[src/rtl/zorgian_coin_acceptor.sv]
// Coin acceptor front end of the Zorgian vending datapath.
// Collects coins against a latched cost, offers the total to the change box
// or to the refund path, and keeps the saturating 2-bit coin stock counts.
module zorgian_coin_acceptor #(
    parameter int STOCK_MAX = 3,
    parameter int PAID_MAX  = 15
) (
    input  logic       clock,
    input  logic       reset_L,
    input  logic       start,
    input  logic [3:0] Cost,
    input  logic       coin_valid,
    input  logic [2:0] coin_in,
    output logic       coin_ready,
    output logic       coin_reject,
    input  logic       cancel,
    output logic [3:0] Paid,
    output logic       paid_valid,
    input  logic       paid_ready,
    output logic       refund_valid,
    input  logic       refund_ready,
    input  logic       dispense_valid,
    input  logic [2:0] dispense_coin,
    output logic [1:0] Pentagons,
    output logic [1:0] Triangles,
    output logic [1:0] Circles,
    output logic       busy
);

    typedef enum logic [1:0] {
        IDLE    = 2'd0,
        COLLECT = 2'd1,
        DONE    = 2'd2,
        REFUND  = 2'd3
    } state_t;

    localparam logic [2:0] CODE_CIRCLE   = 3'b001;
    localparam logic [2:0] CODE_TRIANGLE = 3'b011;
    localparam logic [2:0] CODE_PENTAGON = 3'b101;

    state_t     state;
    state_t     state_next;

    logic [3:0] paid_q;
    logic [3:0] cost_q;
    logic [3:0] pend_p;
    logic [3:0] pend_t;
    logic [3:0] pend_c;
    logic [1:0] stock_p;
    logic [1:0] stock_t;
    logic [1:0] stock_c;
    logic       reject_q;

    logic [2:0] coin_val;
    logic       coin_legal;
    logic [4:0] paid_sum;
    logic       handshake;
    logic       coin_accept;
    logic       coin_bad;
    logic       commit;
    logic       refund_done;
    logic       start_ok;

    // Stock after an optional commit of pending coins and an optional dispense.
    // The sum is formed 6 bits wide so the decrement happens before the clamp.
    function automatic logic [1:0] next_stock(input logic [1:0] cur,
                                              input logic [3:0] add,
                                              input logic       sub);
        logic [5:0] total;
        total = {4'b0000, cur} + {2'b00, add};
        if (sub && (total != 6'd0)) begin
            total = total - 6'd1;
        end
        if (total > 6'(STOCK_MAX)) begin
            return 2'(STOCK_MAX);
        end
        return total[1:0];
    endfunction

    assign coin_ready   = (state == COLLECT) && !cancel;
    assign coin_reject  = reject_q;
    assign Paid         = paid_q;
    assign paid_valid   = (state == DONE);
    assign refund_valid = (state == REFUND);
    assign busy         = (state != IDLE);
    assign Pentagons    = stock_p;
    assign Triangles    = stock_t;
    assign Circles      = stock_c;

    assign handshake   = coin_valid && coin_ready;
    assign paid_sum    = {1'b0, paid_q} + {2'b00, coin_val};
    assign coin_accept = handshake && coin_legal && (paid_sum <= 5'(PAID_MAX));
    assign coin_bad    = handshake && !coin_accept;
    assign commit      = (state == DONE) && paid_ready;
    assign refund_done = (state == REFUND) && refund_ready;
    assign start_ok    = (state == IDLE) && start && (Cost != 4'd0);

    // Decode the inserted coin into its face value.
    always_comb begin
        coin_val   = 3'd0;
        coin_legal = 1'b0;
        case (coin_in)
            CODE_CIRCLE: begin
                coin_val   = 3'd1;
                coin_legal = 1'b1;
            end
            CODE_TRIANGLE: begin
                coin_val   = 3'd3;
                coin_legal = 1'b1;
            end
            CODE_PENTAGON: begin
                coin_val   = 3'd5;
                coin_legal = 1'b1;
            end
            default: begin
                coin_val   = 3'd0;
                coin_legal = 1'b0;
            end
        endcase
    end

    // Transaction state register.
    always_ff @(posedge clock or negedge reset_L) begin
        if (!reset_L) begin
            state <= IDLE;
        end else begin
            state <= state_next;
        end
    end

    // Next-state logic; cancel wins over any coin while collecting.
    always_comb begin
        state_next = state;
        case (state)
            IDLE: begin
                if (start_ok) begin
                    state_next = COLLECT;
                end
            end
            COLLECT: begin
                if (cancel) begin
                    state_next = REFUND;
                end else if (coin_accept && (paid_sum >= {1'b0, cost_q})) begin
                    state_next = DONE;
                end
            end
            DONE: begin
                if (paid_ready) begin
                    state_next = IDLE;
                end
            end
            REFUND: begin
                if (refund_ready) begin
                    state_next = IDLE;
                end
            end
            default: state_next = IDLE;
        endcase
    end

    // Running total, latched cost, pending coin counts and the reject pulse.
    always_ff @(posedge clock or negedge reset_L) begin
        if (!reset_L) begin
            paid_q   <= 4'd0;
            cost_q   <= 4'd0;
            pend_p   <= 4'd0;
            pend_t   <= 4'd0;
            pend_c   <= 4'd0;
            reject_q <= 1'b0;
        end else begin
            reject_q <= coin_bad;
            if (start_ok) begin
                cost_q <= Cost;
                paid_q <= 4'd0;
                pend_p <= 4'd0;
                pend_t <= 4'd0;
                pend_c <= 4'd0;
            end else if (coin_accept) begin
                paid_q <= paid_sum[3:0];
                if (coin_in == CODE_PENTAGON) pend_p <= pend_p + 4'd1;
                if (coin_in == CODE_TRIANGLE) pend_t <= pend_t + 4'd1;
                if (coin_in == CODE_CIRCLE)   pend_c <= pend_c + 4'd1;
            end else if (commit || refund_done) begin
                paid_q <= 4'd0;
                pend_p <= 4'd0;
                pend_t <= 4'd0;
                pend_c <= 4'd0;
            end
        end
    end

    // Stock counts: credited with pending coins on commit, debited on dispense.
    always_ff @(posedge clock or negedge reset_L) begin
        if (!reset_L) begin
            stock_p <= 2'd0;
            stock_t <= 2'd0;
            stock_c <= 2'd0;
        end else begin
            stock_p <= next_stock(stock_p, commit ? pend_p : 4'd0,
                                  dispense_valid && (dispense_coin == CODE_PENTAGON));
            stock_t <= next_stock(stock_t, commit ? pend_t : 4'd0,
                                  dispense_valid && (dispense_coin == CODE_TRIANGLE));
            stock_c <= next_stock(stock_c, commit ? pend_c : 4'd0,
                                  dispense_valid && (dispense_coin == CODE_CIRCLE));
        end
    end

endmodule
[config.mk]
export PLATFORM = asap7
export DESIGN_NAME = zorgian_coin_acceptor
export DESIGN_NICKNAME = d
export VERILOG_FILES = /design/src/rtl/zorgian_coin_acceptor.sv
export SDC_FILE = /design/constraint.sdc
export NUM_CORES = 1
export LEC_CHECK = 0
export ABC_AREA = 1
export BUFFER_PORTS_ARGS = -buffer_cell BUFx2_ASAP7_75t_R
export CAP_MARGIN = 25
export CORE_MARGIN = 2
export CORE_UTILIZATION = 58
export CORNER = BC
export CTS_BUF_LIST = BUFx8_ASAP7_75t_R BUFx16f_ASAP7_75t_R
export CTS_CLUSTER_DIAMETER = 5
export CTS_CLUSTER_SIZE = 10
export DETAILED_ROUTE_END_ITERATION = 8
export PLACE_DENSITY = 0.88
export SLEW_MARGIN = 15
export SYNTH_ARGS = -nofsm -noshare
export SYNTH_HDL_FRONTEND = slang
export SYNTH_SLANG_ARGS = --single-unit
export TNS_END_PERCENT = 1
[constraint.sdc]
# times in ps, capacitances in fF
create_clock -name clock -period 370 [get_ports clock]
set_input_delay 74 -clock clock [delete_from_list [all_inputs] [get_ports clock]]
set_output_delay 74 -clock clock [all_outputs]
set_load 10 [all_outputs]
==> results of run 1 <==
[stage by stage]
step	hold WS, ps	cells
detailed placement	37.79	361
global placement	37.57	361
global route	39.83	368
finish	39.16	368
floorplan	36.22	279
CTS	38.71	368
[area by class of cell]
class / count / share of cell area [%]
sequential: 29 / 29.07
tie: 29 / 3.354
clock buffer: 6 / 2.776
clock inverter: 1 / 0.1157
inverter: 58 / 7.016
tap: 54 / 4.163
multi-input combinational: 158 / 47.11
timing repair buffer: 33 / 6.399
[cells in the final DEF (no fill, tap or decap), types with 2 or more instances in the layout]
cell type    instances
OR4x1                2
INVx2                2
NAND3x1              4
NOR2x1              26
AO32x1               2
OA21x2               7
XOR2x2               5
OR3x1                2
OAI21x1             11
INVx4                2
BUFx2               32
NAND2x1             19
AO21x1              18
AO31x2               2
NOR3x1               2
XOR2x1               2
FAx1                 5
DFFASRHQNx1         29
AND3x1              13
BUFx8                6
AOI21x1             16
NAND2x2              3
INVx1               55
TIEHIx1             29
AND2x2               7
[report_power, final]
part / internal, mW / switching [mW] / leakage [nW] / total [mW]
Combinational: 0.135 / 0.259 / 15.0 / 0.393
Sequential: 0.145 / 0.0449 / 3.13 / 0.190
Clock: 0.0736 / 0.0418 / 0.930 / 0.115
Total: 0.353 / 0.345 / 19.1 / 0.699
[registers in the layout (all words and copies together), names as in the netlist]
register	flops
Circles	2
Paid	4
Pentagons	2
Triangles	2
coin_reject	1
cost_q	4
pend_c	4
pend_p	4
pend_t	4
state	2
[per-layer routing]
metal | wire length [um] | GRT usage, %
M7 | 0 | 0
M6 | 0 | 0
M5 | 12 | 1.258
M4 | 51 | 2.657
M3 | 277 | 10.23
M2 | 213 | 11.04
[path summary, 6_finish.rpt]
| check | startpoint | to | cells past startpoint |
|---|---|---|---|
| worst max-delay path | state[1] | Triangles[0] | 10 |
| worst min-delay path | Paid[2] | Paid[2] | 1 |
| worst max register to register | state[1] | Triangles[0] | 10 |
| worst min register to register | Paid[2] | Paid[2] | 1 |
| max in group asynchronous | reset_L | Pentagons[1] | 1 |
| min in group asynchronous | reset_L | Triangles[1] | 1 |
[worst max-delay path, cell delays in order (launching register included)]
cell and delay, ps:
DFFASRHQNx1 66, INVx4 10, NAND3x2 22, INVx1 25, NAND2x1 19, FAx1 57
NOR2x1 24, INVx1 12, OAI21x1 10, XOR2x1 20, NAND2x1 9
[logic make-up (layout without fill, tap and decap cells)]
kind of cell / after synthesis / in the layout / synth area share [%]
AOI/OAI and AO/OA: 62 / 62 / 21.72
xor gates and xnor gates: 7 / 7 / 3.575
and+or+nand+nor: 84 / 84 / 26.83
other: 1 / 29 / 0.1357
DFF: 29 / 29 / 34.12
adders and majority gates: 5 / 5 / 3.167
buffers and inverters: 63 / 98 / 10.45
==> Implementation_results.wiki, run 1 <==
{| class="wikitable"
! Metric !! Value
|-
| Run status || completed
|-
| Final core utilization || 70.13%
|-
| Async SR Flop Fraction || 100.0%
|-
| Count of cells resized by post-cts repair || 0
|-
| Peak supply drop || 3510 uV
|-
| Maximum level of the CTS H-tree || 2
|-
| Unrepaired setup endpoints after global routing || no
|-
| Warnings from Yosys || 1
|-
| Slew at the pin closest to its max-slew limit || 96.71 ps
|-
| Number of inserted filler cells in the final layout || 292
|-
| Longest Clk Path Bufs || 2
|-
| Vias in the first global route || 2080
|-
| Clock tree from TritonCTS || done
|-
| Critical path type || reg2reg
|-
| Number of rows created at floorplan || 27
|-
| Die area || 131.2 um2
|-
| Worst min path class || reg2reg
|-
| Core footprint || 53.93 um2
|-
| Antenna Diode Count || 0
|-
| Remaining antenna violation count after routing || 0
|-
| Routed WL per cell || 1.511 um
|-
| Sum of overflow across all layers after global routing || 0
|-
| Maximum number of pins on one net before global-route repair || 30
|-
| Number of DRC markers after the initial detailed-route iteration || 11
|-
| Sequential fraction of the synthesis area || 34.12%
|-
| Setup tns final || 0 ps
|-
| Final Net Count || 337
|-
| Count of final hold-check violations || 0
|-
| Overall track demand over capacity in global routing || 5.171%
|-
| Maximum clock rate || 3.431 GHz
|-
| Synthesized instance count || 251
|-
| Endpoint kind of the worst setup timing path || register
|-
| Top post-synthesis cells by count || 54 x INVx1, 29 x DFFASRHQNx1, 26 x NOR2x1, 19 x NAND2x1, 18 x AO21x1
|-
| Hold buffers post-CTS || 0
|-
| Post-synthesis instance area || 32.22 um2
|-
| Die extent in y || 11.45 um
|-
| Worst Setup Slack, final || 78.58 ps
|-
| I/O pins || 33
|-
| Worst reg2reg setup slack || 79 ps
|-
| Final GP Congestion || 0.5464
|-
| Area taken by flip-flops and latches || 10.99 um2
|-
| Wire length of the first global-routing pass || 922 um
|-
| Most instantiated flip-flop cell in the synthesis netlist || DFFASRHQNx1
|-
| Leading area contributor after synthesis || DFFASRHQNx1
|-
| Register bit total from synthesis || 29
|-
| Post-DR vias/cell || 5.946
|-
| Number of setup violations in the final report || 0
|-
| Post-Route Skew || 1.327 ps
|-
| Worst path required time || 391 ps
|-
| Element type at the critical path start || register
|-
| Critical-path maximum fanout || 8
|-
| Area used by multi-input combinational logic || 17.82 um2
|-
| Half-perimeter wire length of the detailed placement result || 468.2 um
|-
| Quantity of I/O buffers inserted on ports || 32
|-
| Pwr Density || 18470 nW/um2
|-
| Arrival time of data at the critical path endpoint || 313 ps
|-
| Worst slew margin relative to its limit || 69.78%
|-
| Final critical delay including setup and external delays || 291.4 ps
|-
| Width of the die || 11.45 um
|-
| Total wirelength of the detailed-routed design || 556 um
|-
| Post-placement setup slack || 46.75 ps
|-
| Setup fix buffers added after clock tree synthesis || 0
|-
| Number of detailed-route iterations in the first pass || 2
|-
| Placed cell area || 36.73 um2
|-
| Top cells by area in the synthesized netlist || DFFASRHQNx1 34%, INVx1 7.3%, NOR2x1 7.1%, AOI21x1 5.8%, NAND2x1 5.2%
|-
| Cell with the most instances after synthesis || INVx1
|-
| Clock Pin Slew Worst Setup and Hold Paths || 10 ps
|-
| Post-Synthesis Mean Instance Area || 0.1284 um2
|-
| Share of the clock period used by the worst path after layout || 78.76%
|-
| Remaining routing DRC violations || 0
|-
| Share of the synthesized area in the top cell type || 34.12%
|-
| Leakage power summed over all cells || 19.07 nW
|-
| Final total power || 698.6 uW
|-
| Post-route cell area || 37.82 um2
|-
| Worst skew pair latency || 35 ps
|-
| Master cell of the clock root buffer || BUFx8
|-
| Sink count of the clock tree || 29
|-
| Synth-to-Final Area Change || 17.37%
|-
| Starting utilization of the core area || 59.75%
|-
| # Max-Cap Violations || 0
|-
| Max-slew violation count || 0
|-
| Share of final-layout standard cells stronger than drive strength 1 || 23.57%
|-
| Netlist cell types || 39
|-
| Overall via count from detail_route || 2188
|-
| Cts bufs inserted || 5
|}
No activity file was read; power rests on OpenSTA's default activity.
==> inputs of run 2 (changes only) <==
==> constraint.sdc (replaced) <==
# times in ps, capacitances in fF
create_clock -name clock -period 270 [get_ports clock]
set_input_delay 54 -clock clock [delete_from_list [all_inputs] [get_ports clock]]
set_output_delay 54 -clock clock [all_outputs]
set_load 10 [all_outputs]
==> Implementation_results.wiki, run 2 (synthesis gave the netlist of run 1 again) <==
{| class="wikitable"
! Metric !! Value
|-
| Critical-path maximum fanout || 6
|-
| Post-route cell area || 39.66 um2
|-
| # Max-Cap Violations || 0
|-
| Worst Setup Slack, final || 9.171 ps
|-
| Count of cells resized by post-cts repair || 0
|-
| Final core utilization || 73.53%
|-
| Clock share of power || 16.5%
|-
| Final instance count without filler cells || 387
|-
| Number of detailed-route iterations in the first pass || 4
|-
| Delay of the slowest cell on the worst path || 29 ps
|-
| Element type at the critical path start || primary input
|-
| Longest Clk Path Bufs || 2
|-
| Number of DRC markers after the initial detailed-route iteration || 31
|-
| Final Net Count || 355
|-
| Post-DR vias/cell || 5.868
|-
| Synth-to-Final Area Change || 23.08%
|-
| Combinational share of power || 58.4%
|-
| Final GP Congestion || 0.5495
|-
| Area taken by flip-flops and latches || 10.99 um2
|-
| Maximum number of pins on one net before global-route repair || 30
|-
| Final total power || 999.2 uW
|-
| Sink count of the clock tree || 29
|-
| Hold buffers post-CTS || 0
|-
| Width of the die || 11.45 um
|-
| I/O pins || 33
|-
| Post-Place Cells || 379
|-
| Vias in the first global route || 2253
|-
| Starting utilization of the core area || 59.75%
|-
| Half-perimeter wire length of the detailed placement result || 489.7 um
|-
| Pwr Density || 25200 nW/um2
|-
| Internal || 515.2 uW
|-
| Chain of cells forming the critical path || BUFx2 > INVx8 > AND2x4 > AO21x2 > NAND2x1 > FAx1 > FAx1 > INVx1 > NAND2x1 > AND3x4 > AND2x4 > INVx4 > OR4x1 > OAI21x1
|-
| Setup tns final || 0 ps
|-
| Peak supply drop || 5021 uV
|-
| Commonest non-fill, non-tap cells in the layout || 53 x INVx1, 32 x BUFx2, 29 x DFFASRHQNx1, 29 x TIEHIx1, 26 x NOR2x1
|-
| Number of rows created at floorplan || 27
|-
| Cell class contributing the biggest share of worst-path delay || simple AND/OR/NAND/NOR gates
|-
| Worst min path class || in2async
|-
| Worst path required time || 291 ps
|-
| Die extent in y || 11.45 um
|-
| WHS || 29.29 ps
|-
| P_sw || 484.0 uW
|-
| Remaining antenna violation count after routing || 0
|-
| Worst skew pair latency || 35 ps
|-
| Run status || completed
|-
| Number of setup violations in the final report || 0
|-
| Overall via count from detail_route || 2271
|-
| Slew at the pin closest to its max-slew limit || 107.9 ps
|-
| Worst slew margin relative to its limit || 66.27%
|-
| Critical path type || in2reg
|-
| CP max stage cell || OR4x1
|-
| Buffering stage count on the worst path with inverters included || 4
|-
| Part of the power in registers || 25.1%
|-
| Clock tree from TritonCTS || done
|-
| Antenna Diode Count || 0
|-
| Count of final hold-check violations || 0
|-
| Endpoint kind of the worst setup timing path || register
|-
| Maximum level of the CTS H-tree || 2
|-
| Arrival time of data at the critical path endpoint || 281 ps
|-
| Placed cell area || 38.49 um2
|-
| Maximum clock rate || 3.834 GHz
|-
| Cts bufs inserted || 5
|-
| Post-Route Skew || 1.462 ps
|-
| Share of final-layout standard cells stronger than drive strength 1 || 28.83%
|-
| Wire length of the first global-routing pass || 995 um
|-
| Switching Fraction || 48.44%
|-
| Core footprint || 53.93 um2
|-
| Max-slew violation count || 0
|-
| Number of inserted filler cells in the final layout || 262
|-
| Overall track demand over capacity in global routing || 5.611%
|-
| Remaining routing DRC violations || 0
|-
| Leakage power summed over all cells || 20.99 nW
|-
| Area used by multi-input combinational logic || 17.89 um2
|-
| Most frequent standard cell in the layout excluding fill and tap cells || INVx1
|-
| Final critical delay including setup and external delays || 260.8 ps
|-
| Unrepaired setup endpoints after global routing || no
|-
| Post-placement setup slack || -30.12 ps
|-
| Clock Pin Slew Worst Setup and Hold Paths || 10 ps
|-
| Quantity of I/O buffers inserted on ports || 32
|-
| Setup fix buffers added after clock tree synthesis || 0
|-
| Master cell of the clock root buffer || BUFx8
|-
| Routed WL per cell || 1.486 um
|-
| Total wirelength of the detailed-routed design || 575 um
|-
| Die area || 131.2 um2
|-
| Share of the clock period used by the worst path after layout || 96.60%
|-
| Sum of overflow across all layers after global routing || 0
|}
[run 2: cell types whose count changed in the layout (fill, tap and decap cells not counted), sizes merged]
cell	delta
INV	+1
BUF	+18
[run 2: worst paths after layout]
check | start | to | slack (ps) | cells past startpoint
setup reg to reg | Paid[0] | state[0] | 18 | 11
max in group asynchronous | reset_L | pend_p[3] | 213 | 1
hold reg to reg | Paid[2] | Paid[2] | 39 | 1
min in group clock | coin_valid | coin_reject | 31 | 2
setup / recovery | coin_in[1] | pend_t[3] | 9 | 14
hold / removal | reset_L | pend_t[1] | 29 | 1
[run 2: final cells by class]
type                            instances  area share (%)
Multi-Input combinational cell        158           45.11
Sequential cell                        29           27.72
Timing Repair Buffer                   51           10.07
Inverter                               58           6.985
Tap cell                               54           3.971
Tie cell                               29           3.199
Clock buffer                            6           2.647
Clock inverter                          2          0.2941
[run 2: routing by layer]
metal  wire [um]  global-route usage (%)  share of wire (%)  up-vias
M1             -                       -                  -      911
M2           206                   11.50                 36     1236
M7             0                       0                  0        -
M6             0                       0                  0        0
M3           293                   11.64                 51      110
M5            10                   1.135                1.7        0
M4            65                   2.955                 11       14
[run 2: power groups by stage]
stage          combinational, mW  sequential, mW  clock, mW
5_1_grt                    0.610           0.254      0.171
6_report                   0.584           0.251      0.165
4_1_cts                    0.586           0.251      0.165
3_5_place_dp               0.585           0.254          0
2_1_floorplan              0.511           0.240          0
3_3_place_gp               0.579           0.252          0
==> inputs of run 3 (changes only) <==
==> constraint.sdc (replaced) <==
# times in ps, capacitances in fF
create_clock -name clock -period 270 [get_ports clock]
set_input_delay 13.5 -clock clock [delete_from_list [all_inputs] [get_ports clock]]
set_output_delay 13.5 -clock clock [all_outputs]
set_load 10 [all_outputs]
==> Implementation_results.wiki, run 3 (synthesis gave the netlist of run 1 again) <==
{| class="wikitable"
! Metric !! Value
|-
| Pwr Density || 25570 nW/um2
|-
| Starting utilization of the core area || 59.75%
|-
| Final critical delay including setup and external delays || 260.4 ps
|-
| Core footprint || 53.93 um2
|-
| Slew at the pin closest to its max-slew limit || 108.6 ps
|-
| Element type at the critical path start || register
|-
| Maximum clock rate || 3.840 GHz
|-
| Longest Clk Path Bufs || 2
|-
| I/O pins || 33
|-
| Wire length of the first global-routing pass || 977 um
|-
| Share of final-layout standard cells stronger than drive strength 1 || 26.91%
|-
| Commonest non-fill, non-tap cells in the layout || 54 x INVx1, 36 x BUFx2, 29 x DFFASRHQNx1, 29 x TIEHIx1, 26 x NOR2x1
|-
| Number of setup violations in the final report || 0
|-
| Failing checks || hold timing
|-
| Remaining routing DRC violations || 0
|-
| Number of detailed-route iterations in the first pass || 2
|-
| Die area || 131.2 um2
|-
| Worst Setup Slack, final || 9.580 ps
|-
| Routed WL per cell || 1.535 um
|-
| Worst min path class || in2async
|-
| Worst path required time || 291 ps
|-
| Clock tree from TritonCTS || done
|-
| Remaining antenna violation count after routing || 0
|-
| M3 wirelength from detailed routing || 310 um
|-
| Half-perimeter wire length of the detailed placement result || 486.5 um
|-
| Critical-path maximum fanout || 9
|-
| Length in cells of the worst reg-to-reg path || 10
|-
| Final GP Congestion || 0.5470
|-
| Final core utilization || 72.18%
|-
| Wl on M2 || 194 um
|-
| Total wirelength of the detailed-routed design || 585 um
|-
| M4 Wirelength || 66 um
|-
| Number of rows created at floorplan || 27
|-
| Count of final hold-check violations || 2
|-
| Max-slew violation count || 0
|-
| Maximum level of the CTS H-tree || 2
|-
| Run status || complete, but fails checks
|-
| Antenna Diode Count || 0
|-
| Vias in the first global route || 2237
|-
| Sum of overflow across all layers after global routing || 0
|-
| Maximum number of pins on one net before global-route repair || 30
|-
| WHS || -1.808 ps
|-
| Overall via count from detail_route || 2297
|-
| Most frequent standard cell in the layout excluding fill and tap cells || INVx1
|-
| Number of DRC markers after the initial detailed-route iteration || 31
|-
| Leakage power summed over all cells || 20.02 nW
|-
| Clock Pin Slew Worst Setup and Hold Paths || 11 ps
|-
| Post-DR vias/cell || 6.029
|-
| Overall track demand over capacity in global routing || 5.556%
|-
| Width of the die || 11.45 um
|-
| Sink count of the clock tree || 29
|-
| Master cell of the clock root buffer || BUFx8
|-
| Synth-to-Final Area Change || 20.81%
|-
| Arrival time of data at the critical path endpoint || 282 ps
|-
| Die extent in y || 11.45 um
|-
| Critical path type || reg2reg
|-
| Peak supply drop || 5349 uV
|-
| Worst slew margin relative to its limit || 66.07%
|-
| Post-Route Skew || 1.322 ps
|-
| Post-placement setup slack || 1.720 ps
|-
| # Max-Cap Violations || 0
|-
| Share of the clock period used by the worst path after layout || 96.45%
|-
| Cts bufs inserted || 5
|-
| Unrepaired setup endpoints after global routing || yes
|-
| Endpoint kind of the worst setup timing path || register
|-
| Final Net Count || 349
|-
| Worst skew pair latency || 35 ps
|-
| Quantity of I/O buffers inserted on ports || 32
|}
==> run 3: worst max-delay path, cell delays in order, from the launching register on <==
cell,delay [ps]
DFFASRHQNx1,50
INVx4,8
NAND3x2,25
BUFx4f,24
NOR2x2,8
AND2x2,18
FAx1,54
NAND2x2,20
OAI21x1,11
AND2x2,19
OAI21x1,8
==> run 3: layout make-up <==
cell class / instances / area [um2]
clock buffer: 6 / 1.050
tap: 54 / 1.575
inverter: 58 / 2.668
tie: 29 / 1.268
fill: 288 / 15.00
clock inverter: 2 / 0.1166
timing repair buffer: 45 / 3.441
multi-input combinational: 158 / 17.82
sequential: 29 / 10.99
==> run 3: worst paths after layout <==
check                          start          to  slack (ps)
max                         state[1]  Circles[0]          10
min in group clock           Cost[2]   cost_q[2]           2
max in group asynchronous    reset_L     Paid[0]         243
min reg2reg                pend_t[3]   pend_t[3]          38
max reg2reg                 state[1]  Circles[0]          10
min                          reset_L  Circles[0]          -2
==> run 3: report_power, final <==
group	total [mW]	switching (mW)	internal (mW)
sequential	0.243	0.0451	0.198
combinational	0.587	0.378	0.209
clock	0.165	0.0618	0.103
total	0.995	0.485	0.510
==> run 3: repair_timing <==
action,CTS,global route
hold buffers,4,0
setup buffers,0,2
gates resized for setup,0,1
endpoints found under the hold margin,32,0
endpoints found under the setup margin,0,4
==> run 3: metal layers <==
metal | up-vias | GRT usage (%) | share of wire (%)
M7 | - | 0 | 0
M6 | 0 | 0 | 0
M5 | 0 | 1.442 | 2.2
M4 | 16 | 2.716 | 11
M3 | 113 | 12.12 | 53
M2 | 1269 | 10.59 | 33
M1 | 899 | - | -
==> run 3: stage by stage <==
step           cells  TNS, ps  hold slack, ps  power, mW  instance area, um2
3_3_place_gp     367        0           27.67     0.8139               37.27
3_5_place_dp     367        0           27.75     0.8222               37.27
6_report         381        0          -1.808     0.9953               38.93
2_1_floorplan    279        0          -3.404     0.7506               33.46
5_1_grt          381  -0.5707          0.9707      1.029               38.93
4_1_cts          379        0           1.796     0.9880               38.72
